[src/rtl/cpu_bus_pkg.sv]
// Shared types for the CPU bus controller: FSM states, the interrupt-acknowledge
// function code and the latched bus-cycle record.
package cpu_bus_pkg;

  typedef enum logic [2:0] {
    IDLE,
    REQ,
    DLY,
    ACK,
    IACK,
    ABORT,
    FAULT
  } state_t;

  localparam logic [2:0] FC_IACK = 3'b111;

  typedef struct packed {
    logic [22:0] addr;
    logic        we;
    logic [1:0]  be;
    logic [15:0] wdata;
  } bus_cycle_t;

  function automatic bus_cycle_t make_cycle(input logic [22:0] word_addr,
                                            input logic        rw_n,
                                            input logic        uds_n,
                                            input logic        lds_n,
                                            input logic [15:0] dout);
    bus_cycle_t c;
    c.addr  = word_addr;
    c.we    = ~rw_n;
    c.be    = {~uds_n, ~lds_n};
    c.wdata = dout;
    return c;
  endfunction

endpackage

[src/rtl/cpu_bus_ctrl_if.sv]
// CPU-side and memory-side signal bundle of the bus controller.
// master = the controller itself, slave = the CPU/memory environment around it.
interface cpu_bus_ctrl_if;
  logic        AS_n;
  logic        UDS_n;
  logic        LDS_n;
  logic        rw_n;
  logic [23:0] address;
  logic [2:0]  FC;
  logic [15:0] cpu_dout;
  logic        dTACK_n;
  logic [15:0] cpu_din;
  logic        buserr;
  logic        iack;
  logic [2:0]  iack_level;
  logic        mem_req;
  logic        mem_we;
  logic [22:0] mem_addr;
  logic [1:0]  mem_be;
  logic [15:0] mem_wdata;
  logic        mem_ack;
  logic [15:0] mem_rdata;

  modport master (
    input  AS_n, UDS_n, LDS_n, rw_n, address, FC, cpu_dout, mem_ack, mem_rdata,
    output dTACK_n, cpu_din, buserr, iack, iack_level,
           mem_req, mem_we, mem_addr, mem_be, mem_wdata
  );

  modport slave (
    output AS_n, UDS_n, LDS_n, rw_n, address, FC, cpu_dout, mem_ack, mem_rdata,
    input  dTACK_n, cpu_din, buserr, iack, iack_level,
           mem_req, mem_we, mem_addr, mem_be, mem_wdata
  );
endinterface

[src/rtl/bus_timeout_cnt.sv]
// Saturating cycle counter with synchronous clear, enable and terminal-count flag.
module bus_timeout_cnt #(
  parameter int unsigned MAX = 1023
) (
  input  logic clk,
  input  logic reset_n,
  input  logic clr,
  input  logic en,
  output logic tc
);
  localparam int unsigned W = $clog2(MAX + 1);

  logic [W-1:0] cnt;

  always_ff @(posedge clk or negedge reset_n) begin
    if (!reset_n)         cnt <= '0;
    else if (clr)         cnt <= '0;
    else if (en && !tc)   cnt <= cnt + 1'b1;
  end

  assign tc = (cnt == W'(MAX));
endmodule

[src/rtl/cpu_bus_ctrl.sv]
// 68k-style asynchronous CPU bus to single-request memory port bridge.
// Define CPU_BUS_TIMEOUT_EN to enable the mem_ack timeout / bus error path.
module cpu_bus_ctrl
  import cpu_bus_pkg::*;
#(
  parameter int unsigned TIMEOUT_CYC = 1023,
  parameter int unsigned DTACK_DLY   = 0
) (
  input logic            clk,
  input logic            reset_n,
  cpu_bus_ctrl_if.master bus
);
  localparam int unsigned DLY_W = (DTACK_DLY > 1) ? $clog2(DTACK_DLY) : 1;
  localparam logic [DLY_W-1:0] DLY_LAST = DLY_W'((DTACK_DLY > 0) ? DTACK_DLY - 1 : 0);

  state_t           state;
  bus_cycle_t       cyc;
  logic             mem_req_q;
  logic             dtack_n_q;
  logic [15:0]      cpu_din_q;
  logic             iack_q;
  logic [2:0]       iack_level_q;
  logic [DLY_W-1:0] dly_cnt;
  logic             timeout;
  logic             rst_meta;
  logic             rst_n;
  logic             addr0_unused;

  assign addr0_unused = bus.address[0];

  // Assertion is immediate; release reaches the FSM two clk edges later.
  always_ff @(posedge clk or negedge reset_n) begin
    if (!reset_n) {rst_n, rst_meta} <= 2'b00;
    else          {rst_n, rst_meta} <= {rst_meta, 1'b1};
  end

`ifdef CPU_BUS_TIMEOUT_EN
  bus_timeout_cnt #(.MAX(TIMEOUT_CYC)) u_timeout (
    .clk     (clk),
    .reset_n (rst_n),
    .clr     (state != REQ),
    .en      (state == REQ),
    .tc      (timeout)
  );
  assign bus.buserr = (state == FAULT);
`else
  // TIMEOUT_CYC is kept on the port list so both builds share one interface.
  assign timeout    = 1'b0 & (TIMEOUT_CYC == 0);
  assign bus.buserr = 1'b0;
`endif

  always_ff @(posedge clk or negedge rst_n) begin
    if (!rst_n) begin
      state        <= IDLE;
      cyc          <= '0;
      mem_req_q    <= 1'b0;
      dtack_n_q    <= 1'b1;
      cpu_din_q    <= '0;
      iack_q       <= 1'b0;
      iack_level_q <= '0;
      dly_cnt      <= '0;
    end else begin
      iack_q <= 1'b0;
      case (state)
        IDLE: begin
          if (!bus.AS_n) begin
            if (bus.FC == FC_IACK) begin
              state        <= IACK;
              iack_q       <= 1'b1;
              iack_level_q <= bus.address[3:1];
            end else if (!(bus.UDS_n & bus.LDS_n)) begin
              state <= REQ;
              cyc   <= make_cycle(bus.address[23:1], bus.rw_n, bus.UDS_n,
                                  bus.LDS_n, bus.cpu_dout);
            end
          end
        end
        // Ack wins over a simultaneous AS_n release so the transaction is
        // never lost; an abort before mem_req rose has nothing to drain.
        REQ: begin
          if (mem_req_q && bus.mem_ack) begin
            mem_req_q <= 1'b0;
            if (!cyc.we) cpu_din_q <= bus.mem_rdata;
            if (bus.AS_n) begin
              state <= IDLE;
            end else if (DTACK_DLY == 0) begin
              state     <= ACK;
              dtack_n_q <= 1'b0;
            end else begin
              state   <= DLY;
              dly_cnt <= '0;
            end
          end else if (bus.AS_n) begin
            state <= mem_req_q ? ABORT : IDLE;
          end else if (timeout) begin
            mem_req_q <= 1'b0;
            state     <= FAULT;
          end else begin
            mem_req_q <= 1'b1;
          end
        end
        DLY: begin
          if (bus.AS_n) begin
            state <= IDLE;
          end else if (dly_cnt == DLY_LAST) begin
            state     <= ACK;
            dtack_n_q <= 1'b0;
          end else begin
            dly_cnt <= dly_cnt + 1'b1;
          end
        end
        ACK: begin
          if (bus.AS_n) begin
            state     <= IDLE;
            dtack_n_q <= 1'b1;
          end
        end
        IACK: begin
          if (bus.AS_n) state <= IDLE;
        end
        ABORT: begin
          if (bus.mem_ack) begin
            mem_req_q <= 1'b0;
            state     <= IDLE;
          end
        end
        FAULT: begin
          if (bus.AS_n) state <= IDLE;
        end
        default: state <= IDLE;
      endcase
    end
  end

  assign bus.mem_req    = mem_req_q;
  assign bus.mem_we     = cyc.we;
  assign bus.mem_addr   = cyc.addr;
  assign bus.mem_be     = cyc.be;
  assign bus.mem_wdata  = cyc.wdata;
  assign bus.dTACK_n    = dtack_n_q;
  assign bus.cpu_din    = cpu_din_q;
  assign bus.iack       = iack_q;
  assign bus.iack_level = iack_level_q;
endmodule

[src/flat_wrapper.sv]
// flat-port wrapper written by rule: the top's interface ports become plain ports
module cpu_bus_ctrl_flat import cpu_bus_pkg::*;
#(
  parameter int unsigned TIMEOUT_CYC = 1023,
  parameter int unsigned DTACK_DLY   = 0
)
  (clk, reset_n, bus_AS_n, bus_UDS_n, bus_LDS_n, bus_rw_n, bus_address, bus_FC, bus_cpu_dout, bus_mem_ack, bus_mem_rdata, bus_dTACK_n, bus_cpu_din, bus_buserr, bus_iack, bus_iack_level, bus_mem_req, bus_mem_we, bus_mem_addr, bus_mem_be, bus_mem_wdata);
  cpu_bus_ctrl_if bus_i ();
  input logic clk;
  input logic reset_n;
  input wire logic [$bits(bus_i.AS_n)-1:0] bus_AS_n;
  input wire logic [$bits(bus_i.UDS_n)-1:0] bus_UDS_n;
  input wire logic [$bits(bus_i.LDS_n)-1:0] bus_LDS_n;
  input wire logic [$bits(bus_i.rw_n)-1:0] bus_rw_n;
  input wire logic [$bits(bus_i.address)-1:0] bus_address;
  input wire logic [$bits(bus_i.FC)-1:0] bus_FC;
  input wire logic [$bits(bus_i.cpu_dout)-1:0] bus_cpu_dout;
  input wire logic [$bits(bus_i.mem_ack)-1:0] bus_mem_ack;
  input wire logic [$bits(bus_i.mem_rdata)-1:0] bus_mem_rdata;
  output wire logic [$bits(bus_i.dTACK_n)-1:0] bus_dTACK_n;
  output wire logic [$bits(bus_i.cpu_din)-1:0] bus_cpu_din;
  output wire logic [$bits(bus_i.buserr)-1:0] bus_buserr;
  output wire logic [$bits(bus_i.iack)-1:0] bus_iack;
  output wire logic [$bits(bus_i.iack_level)-1:0] bus_iack_level;
  output wire logic [$bits(bus_i.mem_req)-1:0] bus_mem_req;
  output wire logic [$bits(bus_i.mem_we)-1:0] bus_mem_we;
  output wire logic [$bits(bus_i.mem_addr)-1:0] bus_mem_addr;
  output wire logic [$bits(bus_i.mem_be)-1:0] bus_mem_be;
  output wire logic [$bits(bus_i.mem_wdata)-1:0] bus_mem_wdata;
  assign bus_i.AS_n = bus_AS_n;
  assign bus_i.UDS_n = bus_UDS_n;
  assign bus_i.LDS_n = bus_LDS_n;
  assign bus_i.rw_n = bus_rw_n;
  assign bus_i.address = bus_address;
  assign bus_i.FC = bus_FC;
  assign bus_i.cpu_dout = bus_cpu_dout;
  assign bus_i.mem_ack = bus_mem_ack;
  assign bus_i.mem_rdata = bus_mem_rdata;
  assign bus_dTACK_n = bus_i.dTACK_n;
  assign bus_cpu_din = bus_i.cpu_din;
  assign bus_buserr = bus_i.buserr;
  assign bus_iack = bus_i.iack;
  assign bus_iack_level = bus_i.iack_level;
  assign bus_mem_req = bus_i.mem_req;
  assign bus_mem_we = bus_i.mem_we;
  assign bus_mem_addr = bus_i.mem_addr;
  assign bus_mem_be = bus_i.mem_be;
  assign bus_mem_wdata = bus_i.mem_wdata;
  cpu_bus_ctrl #(.TIMEOUT_CYC(TIMEOUT_CYC), .DTACK_DLY(DTACK_DLY)) u_core (.clk(clk), .reset_n(reset_n), .bus(bus_i));
endmodule
[config.mk]
export PLATFORM = ihp-sg13g2
export DESIGN_NAME = cpu_bus_ctrl_flat
export DESIGN_NICKNAME = d
export VERILOG_FILES = /design/src/rtl/cpu_bus_pkg.sv /design/src/rtl/cpu_bus_ctrl_if.sv /design/src/rtl/bus_timeout_cnt.sv /design/src/rtl/cpu_bus_ctrl.sv /design/src/flat_wrapper.sv
export SDC_FILE = /design/constraint.sdc
export NUM_CORES = 1
export LEC_CHECK = 0
export ABC_CLOCK_PERIOD_IN_PS = 1900
export BUFFER_PORTS_ARGS = -buffer_cell sg13g2_buf_4
export CAP_MARGIN = 20
export CORE_MARGIN = 25
export CORE_UTILIZATION = 48
export DETAILED_ROUTE_END_ITERATION = 7
export GPL_ROUTABILITY_DRIVEN = 0
export GPL_TIMING_DRIVEN = 0
export PLACE_DENSITY_LB_ADDON = 0.08
export SLEW_MARGIN = 20
export SYNTH_ARGS = -nofsm -noshare
export SYNTH_HDL_FRONTEND = slang
export SYNTH_SLANG_ARGS = --single-unit
[constraint.sdc]
create_clock -name clk -period 1.9 [get_ports clk]
set_clock_uncertainty 0.05 [all_clocks]
set_input_delay 0.285 -clock clk [delete_from_list [all_inputs] [get_ports clk]]
set_output_delay 0.285 -clock clk [all_outputs]
set_load 0.05 [all_outputs]
* Yosys cells after proc, flatten, opt, wreduce, memory -nomap -nowiden
Cells that the tools add are included.
** Word-level totals
- Input bits :: 66
- Logic and storage cells :: 79
- Output and inout port bits :: 65
- Register bits :: 70
- Memories kept :: 0
- ROM bits :: 0
- Memory bits (writable) :: 0
- Latch bits :: 0
** Operators by class
- Shifts and indexed selects :: 0
- Div/mod/pow operators :: 0
- Add/sub/neg operators :: 1
- Reduce and logical (&&, ||, !) cells :: 12
- Equal/unequal tests :: 19
- Muxes and demuxes :: 26
- Multiply operators :: 0
- Bitwise operators :: 8
- Magnitude comparators :: 0
** Operator list (number)
- $mux W3 :: 10
- $pmux W3 S5 :: 1
- $eq A3 B3 Y1 const B :: 4
- $mux W1 :: 12
- $ne A2 B2 Y1 const B :: 6
- $reduce_and A6 Y1 :: 2
- $ne A3 B2 Y1 const B :: 3
- $reduce_and A3 Y1 :: 3
- $not A1 Y1 :: 7
- $eq A3 B2 Y1 const B :: 2
- $ne A2 B1 Y1 const B :: 2
- $reduce_and A4 Y1 :: 1
- $eq A3 B1 Y1 const B :: 1
- $logic_not A3 Y1 :: 1
- $ne A3 B3 Y1 const B :: 1
- $pmux W1 S3 :: 1
- $reduce_bool A3 Y1 :: 1
- $reduce_or A3 Y1 :: 1
- $mux W2 :: 1
- $pmux W1 S2 :: 1
- $reduce_and A2 Y1 :: 1
- $reduce_bool A2 Y1 :: 1
- $add A1 B1 Y1 const B :: 1
- $and A1 B1 Y1 :: 1
- $logic_and A1 B1 Y1 :: 1

* Longest topological paths before layout
Gate-level depths: netlist of run 1.
- Depth in word-level cells :: 5
- Depth in mapped cells :: 7
- Gate-level depth less buffers :: 4

* Worst setup path after synthesis of run 1
Ideal clock, no wire load.
- Kind :: register -> register
- Start :: register u_core.mem_req_q, in the netlist u_core.bus.mem_req
- End :: register u_core.cpu_din_q[10], in the netlist u_core.bus.cpu_din[10]
- Path slack :: 0.677 ns
- Data required time :: 1.729 ns
- Path buffers :: 2
- Arrival time :: 1.052 ns
- Setup time :: 0.121 ns
- Period minus slack after synthesis :: 1.223 ns
- Stages on the path, launching flop included :: 6
- Cell sequence :: dfrbpq_1 -> nand3_1 -> or4_1 -> buf_4 -> buf_16 -> mux2_1
** On the way
- Cells in the longest elaborated chain, start to end :: 2
** RTL lines
- start: declaration :: line cpu_bus_ctrl.sv:18 : logic mem_req_q;
- start signal: assignment :: line cpu_bus_ctrl.sv:56 : mem_req_q <= 1'b0;
- start signal: assignment :: line cpu_bus_ctrl.sv:82 : mem_req_q <= 1'b0;
- start signal: assignment :: line cpu_bus_ctrl.sv:96 : mem_req_q <= 1'b0;
- $logic_and A1 B1 Y1 :: line cpu_bus_ctrl.sv:81 : if (mem_req_q && bus.mem_ack) begin
- $reduce_and A3 Y1 (no line)
- end signal: assignment :: line cpu_bus_ctrl.sv:83 : if (!cyc.we) cpu_din_q <= bus.mem_rdata;
- end: declaration :: line cpu_bus_ctrl.sv:20 : logic [15:0] cpu_din_q;
No other way between the ends.
A chain may end at the register's enable or synchronous reset.

* Worst setup path after layout of run 1
- Start :: register u_core.state[2]
- End :: register u_core.cyc (netlist bit u_core.bus.mem_addr[8])
** On the way
- Cells in the longest elaborated chain, start to end :: 2
** RTL lines
- start: declaration :: line cpu_bus_ctrl.sv:16 : state_t state;
- start signal: assignment :: line cpu_bus_ctrl.sv:94 : state <= mem_req_q ? ABORT : IDLE;
- $logic_not A3 Y1 :: line cpu_bus_ctrl.sv:64 : case (state)
- $reduce_and A4 Y1 (no line)
- end signal: assignment :: line cpu_bus_ctrl.sv:73 : cyc <= make_cycle(bus.address[23:1], bus.rw_n, bus.UDS_n,
- end: declaration :: line cpu_bus_ctrl.sv:17 : bus_cycle_t cyc;
No other way between the ends.

==> impl_metrics.xml, run 1 <==
<?xml version="1.0" encoding="UTF-8"?>
<metrics>
  <group name="synthesis">
    <metric name="syn_nets" unit="">259</metric>
    <metric name="syn-mean-instance-area" unit="sq um">26.71</metric>
    <metric name="post-synth-top-area-cell" unit="">dfrbpq_1</metric>
    <metric name="syn-cell-area" unit="sq um">5155</metric>
    <metric name="synthesis.yosys.warnings" unit="">1</metric>
    <metric name="yosysTopAreaCellShare" unit="%">65.58</metric>
    <metric name="seq_area_frac_synth" unit="%">65.58</metric>
    <metric name="synth_cell_type_count" unit="">27</metric>
    <metric name="synth_top_cells_by_area" unit="">dfrbpq_1 (66%), mux2_1 (20%), buf_8 (2.3%), a21oi_1 (1.1%), o21ai_1 (1.1%)</metric>
    <metric name="ys_dominant_reg_cell" unit="">dfrbpq_1</metric>
    <metric name="yosysMostFrequentCell" unit="">dfrbpq_1</metric>
    <metric name="post_synth_inst_count" unit="">193</metric>
    <metric name="synth_top_cells_by_count" unit="">dfrbpq_1 (69), mux2_1 (58), a21oi_1 (6), nor2_1 (6), o21ai_1 (6)</metric>
    <metric name="post_synthesis_register_bit_count" unit="">69</metric>
  </group>
  <group name="layout">
    <metric name="layout-drive-gt1-share" unit="%">42.12</metric>
    <metric name="instances_no_fill" unit="">368</metric>
    <metric name="finalNetCount" unit="">425</metric>
    <metric name="multi_input_comb_area" unit="sq um">1515</metric>
    <metric name="insertedDiodeCount" unit="">0</metric>
    <metric name="sequential_cell_area" unit="sq um">3380</metric>
    <metric name="syn2layout_area_growth" unit="%">47.34</metric>
    <metric name="fill_cells" unit="">465</metric>
  </group>
  <group name="place">
    <metric name="dpl.cell_count" unit="">340</metric>
    <metric name="portBuffers" unit="">127</metric>
    <metric name="place_hpwl" unit="microns">9618</metric>
  </group>
  <group name="cts">
    <metric name="cts-root-to-sink-buffers" unit="">2</metric>
    <metric name="holdBufCountCts" unit="">0</metric>
    <metric name="cts_buffers" unit="">17</metric>
    <metric name="tritoncts" unit="">built</metric>
    <metric name="ctsResizeCount" unit="">0</metric>
    <metric name="path_clk_slew" unit="ps">30</metric>
    <metric name="cts_setup_buffers" unit="">0</metric>
    <metric name="clock-root-buffer" unit="">buf_4</metric>
    <metric name="cts.htree.levels" unit="">4</metric>
    <metric name="cts_num_sinks" unit="">69</metric>
    <metric name="clock_latency" unit="ps">330</metric>
  </group>
  <group name="route">
    <metric name="post_drt_via_cell_ratio" unit="">5.361</metric>
    <metric name="routed-via-count" unit="">1973</metric>
    <metric name="first_iter_violations" unit="">82</metric>
    <metric name="route.detailed.drc" unit="">0</metric>
    <metric name="post_drt_antenna_nets" unit="">0</metric>
    <metric name="detail_route.wirelength" unit="microns">11560</metric>
    <metric name="detail_route.wl_per_cell" unit="microns">31.41</metric>
    <metric name="drt-pass1-iter-count" unit="">4</metric>
  </group>
  <group name="sta">
    <metric name="setup_repair_after_global_routing_missed_its_margin" unit="">false</metric>
    <metric name="worst_pin_slew" unit="ps">288.2</metric>
    <metric name="period_share" unit="%">88.06</metric>
    <metric name="drv_fanout" unit="">1</metric>
    <metric name="setup-violations-final" unit="">0</metric>
    <metric name="timing.final.max_slew_violations" unit="">0</metric>
    <metric name="achievable-frequency" unit="MHz">597.7</metric>
    <metric name="relative_max_transition_margin" unit="%">88.51</metric>
    <metric name="finalHoldViolations" unit="">0</metric>
    <metric name="period_minus_slack" unit="ps">1673</metric>
  </group>
  <group name="setup_path">
    <metric name="cp_max_fo" unit="">8</metric>
    <metric name="cp_cell_sequence" unit="">buf_8 -&gt; buf_1 -&gt; nor3_2 -&gt; nand3_1 -&gt; buf_4 -&gt; buf_1 -&gt; buf_8 -&gt; buf_1 -&gt; mux2_1</metric>
    <metric name="rr_worst_depth" unit="">9</metric>
    <metric name="worstSetupPathDepth" unit="">9</metric>
    <metric name="cp_data_arrival_time" unit="ps">1830</metric>
    <metric name="critPathKind" unit="">flop to flop</metric>
    <metric name="startpoint_type" unit="">flop</metric>
    <metric name="reg2reg_slack" unit="ps">230</metric>
    <metric name="cp_slowest_cell" unit="">buf_1</metric>
    <metric name="critical-path-top-cell-by-count" unit="">buf_1</metric>
    <metric name="worst_path_dominant_cell_family" unit="">buffers and inverters</metric>
    <metric name="worstSetupEndpointType" unit="">flop</metric>
    <metric name="crit_required" unit="ps">2060</metric>
    <metric name="r2r_end" unit="">u_core.bus.mem_addr[8]</metric>
    <metric name="crit_path_capture" unit="">u_core.bus.mem_addr[8]</metric>
    <metric name="worst_reg2reg_path_startpoint" unit="">u_core.state[2]</metric>
    <metric name="timing.critical_path.buf_inv" unit="">6</metric>
    <metric name="worstSetupStartpoint" unit="">u_core.state[2]</metric>
    <metric name="crit_path_max_incr_delay" unit="ps">210</metric>
  </group>
  <group name="die">
    <metric name="tapcell.inserted" unit="">0</metric>
    <metric name="die_width" unit="microns">153.6</metric>
    <metric name="placementRows" unit="">27</metric>
    <metric name="die_h" unit="microns">153.6</metric>
    <metric name="die_area" unit="sq um">23600</metric>
    <metric name="initial_utilization" unit="%">49.17</metric>
    <metric name="placeableCoreArea" unit="sq um">10480</metric>
    <metric name="io_pins" unit="">131</metric>
  </group>
  <group name="min_path">
    <metric name="hold_class" unit="">input port to flop</metric>
    <metric name="cells_on_worst_hold_path" unit="">2</metric>
    <metric name="hold_path.startpoint" unit="">bus_rw_n</metric>
  </group>
  <group name="status">
    <metric name="failing_checks" unit="">max-fanout violations</metric>
    <metric name="result_of_the_run" unit="">finished with violations</metric>
  </group>
  <group name="global_route">
    <metric name="via_count_of_the_first_global_routing_pass" unit="">2290</metric>
    <metric name="gr-usage-all-layers" unit="%">6.869</metric>
    <metric name="initial_antenna_violation_count" unit="">0</metric>
    <metric name="grt.overflow.total" unit="">0</metric>
    <metric name="grt_start_max_net_pins" unit="">17</metric>
    <metric name="grt_pass1_wl" unit="microns">17210</metric>
  </group>
  <group name="power">
    <metric name="totalPowerFinal" unit="W">0.007031</metric>
    <metric name="powerDensity" unit="nW/um^2">925.7</metric>
    <metric name="worst_ir_drop_vdd" unit="mV">9.248</metric>
    <metric name="leakage_power" unit="nW">252.7</metric>
  </group>
  <group name="job">
    <metric name="max_cap_violations" unit="">0</metric>
  </group>
</metrics>
where the power goes:
group          internal, W  switching (W)
combinational      0.00122        0.00160
sequential         0.00291       0.000243
clock             0.000651       0.000402
total              0.00478        0.00225
worst reg2reg max path, stage delays in order (launching register included):
cell	delay (ps)
dfrbpq_1	180
buf_8	70
buf_1	140
nor3_2	180
nand3_1	110
buf_4	100
buf_1	210
buf_8	140
buf_1	180
mux2_1	190
registers in the layout, indices dropped and copies added, names as in the netlist:
| name | cells |
|---|---|
| u_core.bus.mem_req | 1 |
| u_core.rst_meta | 1 |
| u_core.bus.cpu_din | 16 |
| u_core.bus.mem_we | 1 |
| u_core.bus.mem_addr | 23 |
| u_core.bus.iack | 1 |
| u_core.bus.mem_wdata | 16 |
| u_core.bus.dTACK_n | 1 |
| u_core.bus.mem_be | 2 |
| u_core.bus.iack_level | 3 |
| u_core.state | 3 |
| u_core.rst_n | 1 |
per-stage QoR:
stage	hold WS (ps)	worst slack (ps)	setup TNS [ps]	util, %	cell area, sq um
final	61.66	226.9	0	72.45	7595
after global routing	41.86	86.71	0	72.45	7595
after floorplan	133.6	331.5	0	-	5155
after global placement	139.4	-106.7	-6110	66.75	6998
after detailed placement	141.8	122.4	0	68.14	7143
after CTS	55.14	209.2	0	72.45	7595
cell families (layout without fill, tap and decap cells):
| logic type | Yosys count | after routing | share of synthesized area [%] |
|---|---|---|---|
| flip-flops | 69 | 69 | 65.58 |
| other | 2 | 2 | 0.2816 |
| multiplexers | 58 | 58 | 20.42 |
| buffers and inverters | 16 | 191 | 4.752 |
| AO/OA/AOI/OAI | 18 | 18 | 3.553 |
| AND/OR/NAND/NOR | 30 | 30 | 5.421 |
metal layers:
| layer | wire [microns] | part of all wire, % | up-vias | global-route usage, % |
|---|---|---|---|---|
| Metal1 | - | - | 1080 | - |
| Metal2 | 6354 | 55 | 876 | 16.76 |
| Metal3 | 5133 | 44 | 13 | 11.31 |
| Metal4 | 27 | 0.23 | 4 | 0 |
| Metal5 | 43 | 0.37 | - | 0 |
cell usage in the layout (no fill, tap or decap), drive strengths merged, types with 2 or more instances in the layout:
cell,Yosys,layout
inv,4,15
nand3b,2,2
buf,12,176
nor2,7,7
a21oi,6,6
nand4,2,2
dfrbpq,69,69
a221oi,2,2
nor2b,3,3
nand3,3,3
a22oi,3,3
nand2b,4,4
mux2,58,58
nand2,5,5
o21ai,6,6
area by class of cell:
cell class	count	area share (%)
Multi-Input combinational cell	106	19.95
Inverter	4	0.2867
Clock buffer	17	5.160
Buffer	12	2.938
Sequential cell	69	44.51
Tie cell	2	0.1911
Timing Repair Buffer	147	26.18
Clock inverter	11	0.7883
worst min path at each step:
stage | endpoint | slack [ps]
floorplan | u_core.rst_n | 130
global placement | u_core.rst_n | 140
detailed placement | u_core.rst_n | 140
CTS | u_core.bus.mem_we | 60
global route | u_core.bus.mem_we | 40
finish | u_core.bus.mem_we | 60
Note: power is estimated with default switching activity, not from simulation.
==> inputs of run 2 (changes only) <==
--- a/config.mk
+++ b/config.mk
@@ -13,7 +13,7 @@
 export DETAILED_ROUTE_END_ITERATION = 7
 export GPL_ROUTABILITY_DRIVEN = 0
 export GPL_TIMING_DRIVEN = 0
-export PLACE_DENSITY_LB_ADDON = 0.08
+export PLACE_DENSITY_LB_ADDON = 0.15
 export SLEW_MARGIN = 20
 export SYNTH_ARGS = -nofsm -noshare
 export SYNTH_HDL_FRONTEND = slang
==> run 2 against run 1 <==
  * The run still ends with max-fanout violations unresolved
  * Via count up 4.6%
  * Count of clock-buffer cells in the layout did not move
  * Sequential power is essentially flat
  * Critical path type unchanged
  * Largest power group unchanged
==> impl_metrics.xml, run 2 (synthesis results as in run 1) <==
<?xml version="1.0" encoding="UTF-8"?>
<metrics>
  <group name="status">
    <metric name="result_of_the_run" unit="">finished with violations</metric>
    <metric name="failing_checks" unit="">max-fanout violations</metric>
  </group>
  <group name="global_route">
    <metric name="initial_antenna_violation_count" unit="">0</metric>
    <metric name="gr-usage-all-layers" unit="%">7.209</metric>
    <metric name="globalRoutemetal2Util" unit="%">18.96</metric>
    <metric name="grt_start_max_net_pins" unit="">17</metric>
    <metric name="grt_pass1_wl" unit="microns">17940</metric>
    <metric name="grt.overflow.total" unit="">0</metric>
    <metric name="metal4_global_route_usage" unit="%">0</metric>
    <metric name="globalRoute.busiestLayer" unit="">Metal2</metric>
    <metric name="grt.metal3_usage" unit="%">10.83</metric>
    <metric name="via_count_of_the_first_global_routing_pass" unit="">2305</metric>
  </group>
  <group name="layout">
    <metric name="finalNetCount" unit="">427</metric>
    <metric name="largest_reg_flops" unit="">23</metric>
    <metric name="final_util" unit="%">72.59</metric>
    <metric name="syn2layout_area_growth" unit="%">47.62</metric>
    <metric name="multi_input_comb_area" unit="sq um">1515</metric>
    <metric name="layout-drive-gt1-share" unit="%">41.89</metric>
    <metric name="layout_common_cells" unit="">buf_4 (130), dfrbpq_1 (69), mux2_1 (58)</metric>
    <metric name="layout.cells.most_common" unit="">buf_4</metric>
    <metric name="insertedDiodeCount" unit="">0</metric>
    <metric name="sequential_cell_area" unit="sq um">3380</metric>
    <metric name="instances_no_fill" unit="">370</metric>
    <metric name="fill_cells" unit="">455</metric>
  </group>
  <group name="sta">
    <metric name="drv_fanout" unit="">1</metric>
    <metric name="worst_pin_slew" unit="ps">287.9</metric>
    <metric name="finalHoldViolations" unit="">0</metric>
    <metric name="setup-violations-final" unit="">0</metric>
    <metric name="achievable-frequency" unit="MHz">600.1</metric>
    <metric name="setup_repair_after_global_routing_missed_its_margin" unit="">false</metric>
    <metric name="period_share" unit="%">87.71</metric>
    <metric name="relative_max_transition_margin" unit="%">88.52</metric>
    <metric name="timing.final.max_slew_violations" unit="">0</metric>
    <metric name="period_minus_slack" unit="ps">1667</metric>
    <metric name="finalSetupTns" unit="ps">0</metric>
    <metric name="post-route-worst-setup-slack" unit="ps">233.5</metric>
  </group>
  <group name="cts">
    <metric name="clock_latency" unit="ps">330</metric>
    <metric name="cts_buffers" unit="">17</metric>
    <metric name="clock-root-buffer" unit="">buf_4</metric>
    <metric name="tritoncts" unit="">built</metric>
    <metric name="ctsResizeCount" unit="">0</metric>
    <metric name="holdBufCountCts" unit="">0</metric>
    <metric name="cts-root-to-sink-buffers" unit="">2</metric>
    <metric name="cts_setup_buffers" unit="">0</metric>
    <metric name="cts_num_sinks" unit="">69</metric>
    <metric name="cts.htree.levels" unit="">4</metric>
    <metric name="path_clk_slew" unit="ps">30</metric>
  </group>
  <group name="setup_path">
    <metric name="worstSetupEndpointType" unit="">flop</metric>
    <metric name="cp_max_fo" unit="">8</metric>
    <metric name="cp_data_arrival_time" unit="ps">1830</metric>
    <metric name="startpoint_type" unit="">flop</metric>
    <metric name="reg2reg_slack" unit="ps">230</metric>
    <metric name="critPathKind" unit="">flop to flop</metric>
    <metric name="crit_required" unit="ps">2060</metric>
  </group>
  <group name="die">
    <metric name="placeableCoreArea" unit="sq um">10480</metric>
    <metric name="die_h" unit="microns">153.6</metric>
    <metric name="die_width" unit="microns">153.6</metric>
    <metric name="placementRows" unit="">27</metric>
    <metric name="io_pins" unit="">131</metric>
    <metric name="die_area" unit="sq um">23600</metric>
    <metric name="initial_utilization" unit="%">49.17</metric>
    <metric name="tapcell.inserted" unit="">0</metric>
  </group>
  <group name="route">
    <metric name="first_iter_violations" unit="">125</metric>
    <metric name="detail_route.wl_per_cell" unit="microns">32.55</metric>
    <metric name="route.detailed.drc" unit="">0</metric>
    <metric name="routed-via-count" unit="">2063</metric>
    <metric name="drt-pass1-iter-count" unit="">4</metric>
    <metric name="post_drt_via_cell_ratio" unit="">5.576</metric>
    <metric name="detail_route.wirelength" unit="microns">12040</metric>
    <metric name="post_drt_antenna_nets" unit="">0</metric>
  </group>
  <group name="place">
    <metric name="portBuffers" unit="">127</metric>
    <metric name="post-place-ws" unit="ps">113.7</metric>
    <metric name="dpl.cell_count" unit="">342</metric>
    <metric name="place_hpwl" unit="microns">9957</metric>
  </group>
  <group name="job">
    <metric name="max_cap_violations" unit="">0</metric>
  </group>
  <group name="power">
    <metric name="totalPowerFinal" unit="W">0.007054</metric>
    <metric name="leakage_power" unit="nW">252.2</metric>
    <metric name="powerDensity" unit="nW/um^2">927.0</metric>
    <metric name="worst_ir_drop_vdd" unit="mV">7.243</metric>
  </group>
  <group name="min_path">
    <metric name="hold_class" unit="">input port to flop</metric>
  </group>
</metrics>
run 2: final timing paths:
path | from | endpoint | cells after the start
min | bus_rw_n | u_core.bus.mem_we | 2
max in group asynchronous | u_core.rst_n | u_core.bus.cpu_din[4] | 4
min reg2reg | u_core.rst_meta | u_core.rst_n | 0
max | u_core.state[2] | u_core.bus.mem_addr[2] | 9
max reg2reg | u_core.state[2] | u_core.bus.mem_addr[2] | 9
min in group asynchronous | reset_n | u_core.rst_meta | 1
run 2: layout make-up:
cell class / count / share of cell area, %
Buffer: 12 / 2.933
Multi-Input combinational cell: 106 / 19.91
Inverter: 4 / 0.2861
Tie cell: 2 / 0.1907
Timing Repair Buffer: 149 / 26.32
Clock buffer: 17 / 5.150
Sequential cell: 69 / 44.42
Clock inverter: 11 / 0.7868
run 2: report_power, final:
group	internal (W)	total [W]	switching [W]
registers	0.00291	0.00316	0.000252
logic	0.00122	0.00284	0.00162
clock network	0.000651	0.00105	0.000401
total	0.00478	0.00705	0.00227
run 2: worst max-delay path, stage by stage, from the launching register on:
cell and delay (ps):
dfrbpq_1 190, buf_8 70, buf_1 160, nor3_2 100, nand3_1 50, buf_4 100, buf_1 250, buf_8 150
buf_1 210, mux2_1 210
run 2: per-stage QoR:
| step | cell area [sq um] | hold slack (ps) |
|---|---|---|
| 6_report | 7610 | 57.35 |
| 3_5_place_dp | 7158 | 138.8 |
| 2_1_floorplan | 5155 | 133.6 |
| 4_1_cts | 7610 | 44.46 |
| 3_3_place_gp | 6998 | 136.4 |
| 5_1_grt | 7610 | 26.50 |
run 2: per-layer routing:
layer   wire [microns]  part of all wire, %
Metal5               0                    0
Metal4              25                 0.21
Metal3            5245                   44
Metal2            6771                   56
==> inputs of run 3 (changes only) <==
--- a/config.mk
+++ b/config.mk
@@ -13,6 +13,7 @@
 export DETAILED_ROUTE_END_ITERATION = 7
 export GPL_ROUTABILITY_DRIVEN = 0
 export GPL_TIMING_DRIVEN = 0
+export HOLD_SLACK_MARGIN = 0.06
 export PLACE_DENSITY_LB_ADDON = 0.15
 export SLEW_MARGIN = 20
 export SYNTH_ARGS = -nofsm -noshare
==> run 3 against run 2 <==
  * Sequential power about the same
  * Sequential cell count unchanged
  * Register-to-register slack about the same
  * Clock power about the same
  * Via count increased by 1.6%
  * Hold slack improved by 21 ps
  * The flow still finishes with violations (max-fanout violations)
  * Total power increased by 0.21%
  * Critical endpoint unchanged
  * Core utilization increased by 1.4 points
  * Largest cell class unchanged
  * Fmax decreased by 0.14%
  * Non-clock buffer count increased by 9
  * Global-route usage about the same
  * Critical path depth unchanged
==> impl_metrics.xml, run 3 (synthesis results as in run 1) <==
<?xml version="1.0" encoding="UTF-8"?>
<metrics>
  <group name="sta">
    <metric name="period_minus_slack" unit="ps">1669</metric>
    <metric name="period_share" unit="%">87.84</metric>
    <metric name="setup_repair_after_global_routing_missed_its_margin" unit="">false</metric>
    <metric name="finalHoldViolations" unit="">0</metric>
    <metric name="finalSetupTns" unit="ps">0</metric>
    <metric name="timing.final.max_slew_violations" unit="">0</metric>
    <metric name="relative_max_transition_margin" unit="%">88.50</metric>
    <metric name="worst_pin_slew" unit="ps">288.4</metric>
    <metric name="whs" unit="ps">78.29</metric>
    <metric name="achievable-frequency" unit="MHz">599.2</metric>
    <metric name="setup-violations-final" unit="">0</metric>
    <metric name="drv_fanout" unit="">1</metric>
  </group>
  <group name="cts">
    <metric name="clock_latency" unit="ps">330</metric>
    <metric name="cts_setup_buffers" unit="">0</metric>
    <metric name="cts-root-to-sink-buffers" unit="">2</metric>
    <metric name="clock-root-buffer" unit="">buf_4</metric>
    <metric name="path_clk_slew" unit="ps">30</metric>
    <metric name="tritoncts" unit="">built</metric>
    <metric name="cts_buffers" unit="">17</metric>
    <metric name="cts.htree.levels" unit="">4</metric>
    <metric name="ctsResizeCount" unit="">0</metric>
    <metric name="cts_num_sinks" unit="">69</metric>
    <metric name="holdBufCountCts" unit="">1</metric>
  </group>
  <group name="place">
    <metric name="dpl.cell_count" unit="">342</metric>
    <metric name="portBuffers" unit="">127</metric>
    <metric name="place_hpwl" unit="microns">9957</metric>
  </group>
  <group name="die">
    <metric name="die_area" unit="sq um">23600</metric>
    <metric name="io_pins" unit="">131</metric>
    <metric name="placeableCoreArea" unit="sq um">10480</metric>
    <metric name="tapcell.inserted" unit="">0</metric>
    <metric name="initial_utilization" unit="%">49.17</metric>
    <metric name="die_h" unit="microns">153.6</metric>
    <metric name="die_width" unit="microns">153.6</metric>
    <metric name="placementRows" unit="">27</metric>
  </group>
  <group name="power">
    <metric name="totalPowerFinal" unit="W">0.007069</metric>
    <metric name="worst_ir_drop_vdd" unit="mV">7.236</metric>
    <metric name="swShare" unit="%">32.21</metric>
    <metric name="leakage_power" unit="nW">247.5</metric>
    <metric name="clockPowerShare" unit="%">14.9</metric>
    <metric name="netSwitchingPower" unit="W">0.002277</metric>
    <metric name="combPwrFrac" unit="%">40.4</metric>
    <metric name="p_seq_share" unit="%">44.7</metric>
    <metric name="internal-power" unit="W">0.004792</metric>
    <metric name="powerDensity" unit="nW/um^2">911.3</metric>
  </group>
  <group name="status">
    <metric name="result_of_the_run" unit="">finished with violations</metric>
    <metric name="failing_checks" unit="">max-fanout violations</metric>
  </group>
  <group name="global_route">
    <metric name="initial_antenna_violation_count" unit="">0</metric>
    <metric name="grt_pass1_wl" unit="microns">17960</metric>
    <metric name="gr-usage-all-layers" unit="%">7.214</metric>
    <metric name="grt_start_max_net_pins" unit="">17</metric>
    <metric name="grt.overflow.total" unit="">0</metric>
    <metric name="via_count_of_the_first_global_routing_pass" unit="">2307</metric>
  </group>
  <group name="job">
    <metric name="max_cap_violations" unit="">0</metric>
  </group>
  <group name="route">
    <metric name="post_drt_antenna_nets" unit="">0</metric>
    <metric name="first_iter_violations" unit="">112</metric>
    <metric name="detailroute.wirelength.metal4" unit="microns">13</metric>
    <metric name="drt-pass1-iter-count" unit="">4</metric>
    <metric name="detail_route.wirelength" unit="microns">12180</metric>
    <metric name="route.metal3.wl" unit="microns">5267</metric>
    <metric name="post_drt_via_cell_ratio" unit="">5.530</metric>
    <metric name="detail_route.wl_per_cell" unit="microns">32.15</metric>
    <metric name="route.detailed.drc" unit="">0</metric>
    <metric name="routed-via-count" unit="">2096</metric>
    <metric name="wirelength_metal2" unit="microns">6902</metric>
  </group>
  <group name="setup_path">
    <metric name="worstSetupStartpoint" unit="">u_core.state[2]</metric>
    <metric name="worst_reg2reg_path_startpoint" unit="">u_core.state[2]</metric>
    <metric name="rr_worst_depth" unit="">9</metric>
    <metric name="reg2reg_slack" unit="ps">230</metric>
    <metric name="r2r_end" unit="">u_core.bus.mem_addr[2]</metric>
    <metric name="startpoint_type" unit="">flop</metric>
    <metric name="crit_required" unit="ps">2060</metric>
    <metric name="crit_path_capture" unit="">u_core.bus.mem_addr[2]</metric>
    <metric name="critPathKind" unit="">flop to flop</metric>
    <metric name="cp_max_fo" unit="">8</metric>
    <metric name="cp_data_arrival_time" unit="ps">1830</metric>
    <metric name="worstSetupEndpointType" unit="">flop</metric>
  </group>
  <group name="layout">
    <metric name="syn2layout_area_growth" unit="%">50.48</metric>
    <metric name="layout.cells.most_common" unit="">buf_4</metric>
    <metric name="final_util" unit="%">73.99</metric>
    <metric name="layout-drive-gt1-share" unit="%">40.90</metric>
    <metric name="insertedDiodeCount" unit="">0</metric>
    <metric name="instances_no_fill" unit="">379</metric>
    <metric name="layout_common_cells" unit="">buf_4 (130), dfrbpq_1 (69), mux2_1 (58)</metric>
    <metric name="finalNetCount" unit="">436</metric>
    <metric name="largest_reg_flops" unit="">23</metric>
  </group>
  <group name="min_path">
    <metric name="hold_class" unit="">input port to flop</metric>
  </group>
</metrics>
run 3: changes by cell type in the layout (fill, tap and decap cells not counted):
cell / change
dlygate4sd3_1: +9
run 3: layer usage:
metal   track usage [%]  part of all wire, %
Metal5                0                    0
Metal4                0                 0.11
Metal3            10.81                   43
Metal2            19.00                   57
run 3: through the flow:
step	instance area (sq um)	setup WS, ps
2_1_floorplan	5155	331.5
3_3_place_gp	6998	-73.69
3_5_place_dp	7158	113.7
4_1_cts	7626	203.5
5_1_grt	7757	97.11
6_report	7757	231.1
run 3: area by class of cell:
| cell class | count | area [sq um] |
|---|---|---|
| buffer | 12 | 223.2 |
| clock buffer | 17 | 391.9 |
| clock inverter | 11 | 59.88 |
| fill | 437 | 2727 |
| inverter | 4 | 21.77 |
| multi-input combinational | 106 | 1515 |
| sequential | 69 | 3380 |
| tie | 2 | 14.52 |
| timing repair buffer | 158 | 2150 |
run 3: critical path: stages, from the launching register on:
cell and delay, ps:
dfrbpq_1 190, buf_8 70, buf_1 160, nor3_2 100, nand3_1 50, buf_4 100
buf_1 250, buf_8 150, buf_1 210, mux2_1 210
run 3: power groups by stage:
stage	sequential, W	combinational (W)	clock, W
3_3_place_gp	0.00319	0.00280	0
4_1_cts	0.00317	0.00289	0.00107
3_5_place_dp	0.00318	0.00288	0
2_1_floorplan	0.00419	0.000720	0
6_report	0.00316	0.00286	0.00105
5_1_grt	0.00323	0.00300	0.00114
run 3: how the worst min path moves through the flow:
stage,cells past startpoint,startpoint,to
5_1_grt,2,bus_address[19],u_core.bus.mem_addr[18]
4_1_cts,1,reset_n,u_core.rst_meta
3_5_place_dp,0,u_core.rst_meta,u_core.rst_n
2_1_floorplan,0,u_core.rst_meta,u_core.rst_n
6_report,2,bus_LDS_n,u_core.bus.mem_be[0]
3_3_place_gp,0,u_core.rst_meta,u_core.rst_n
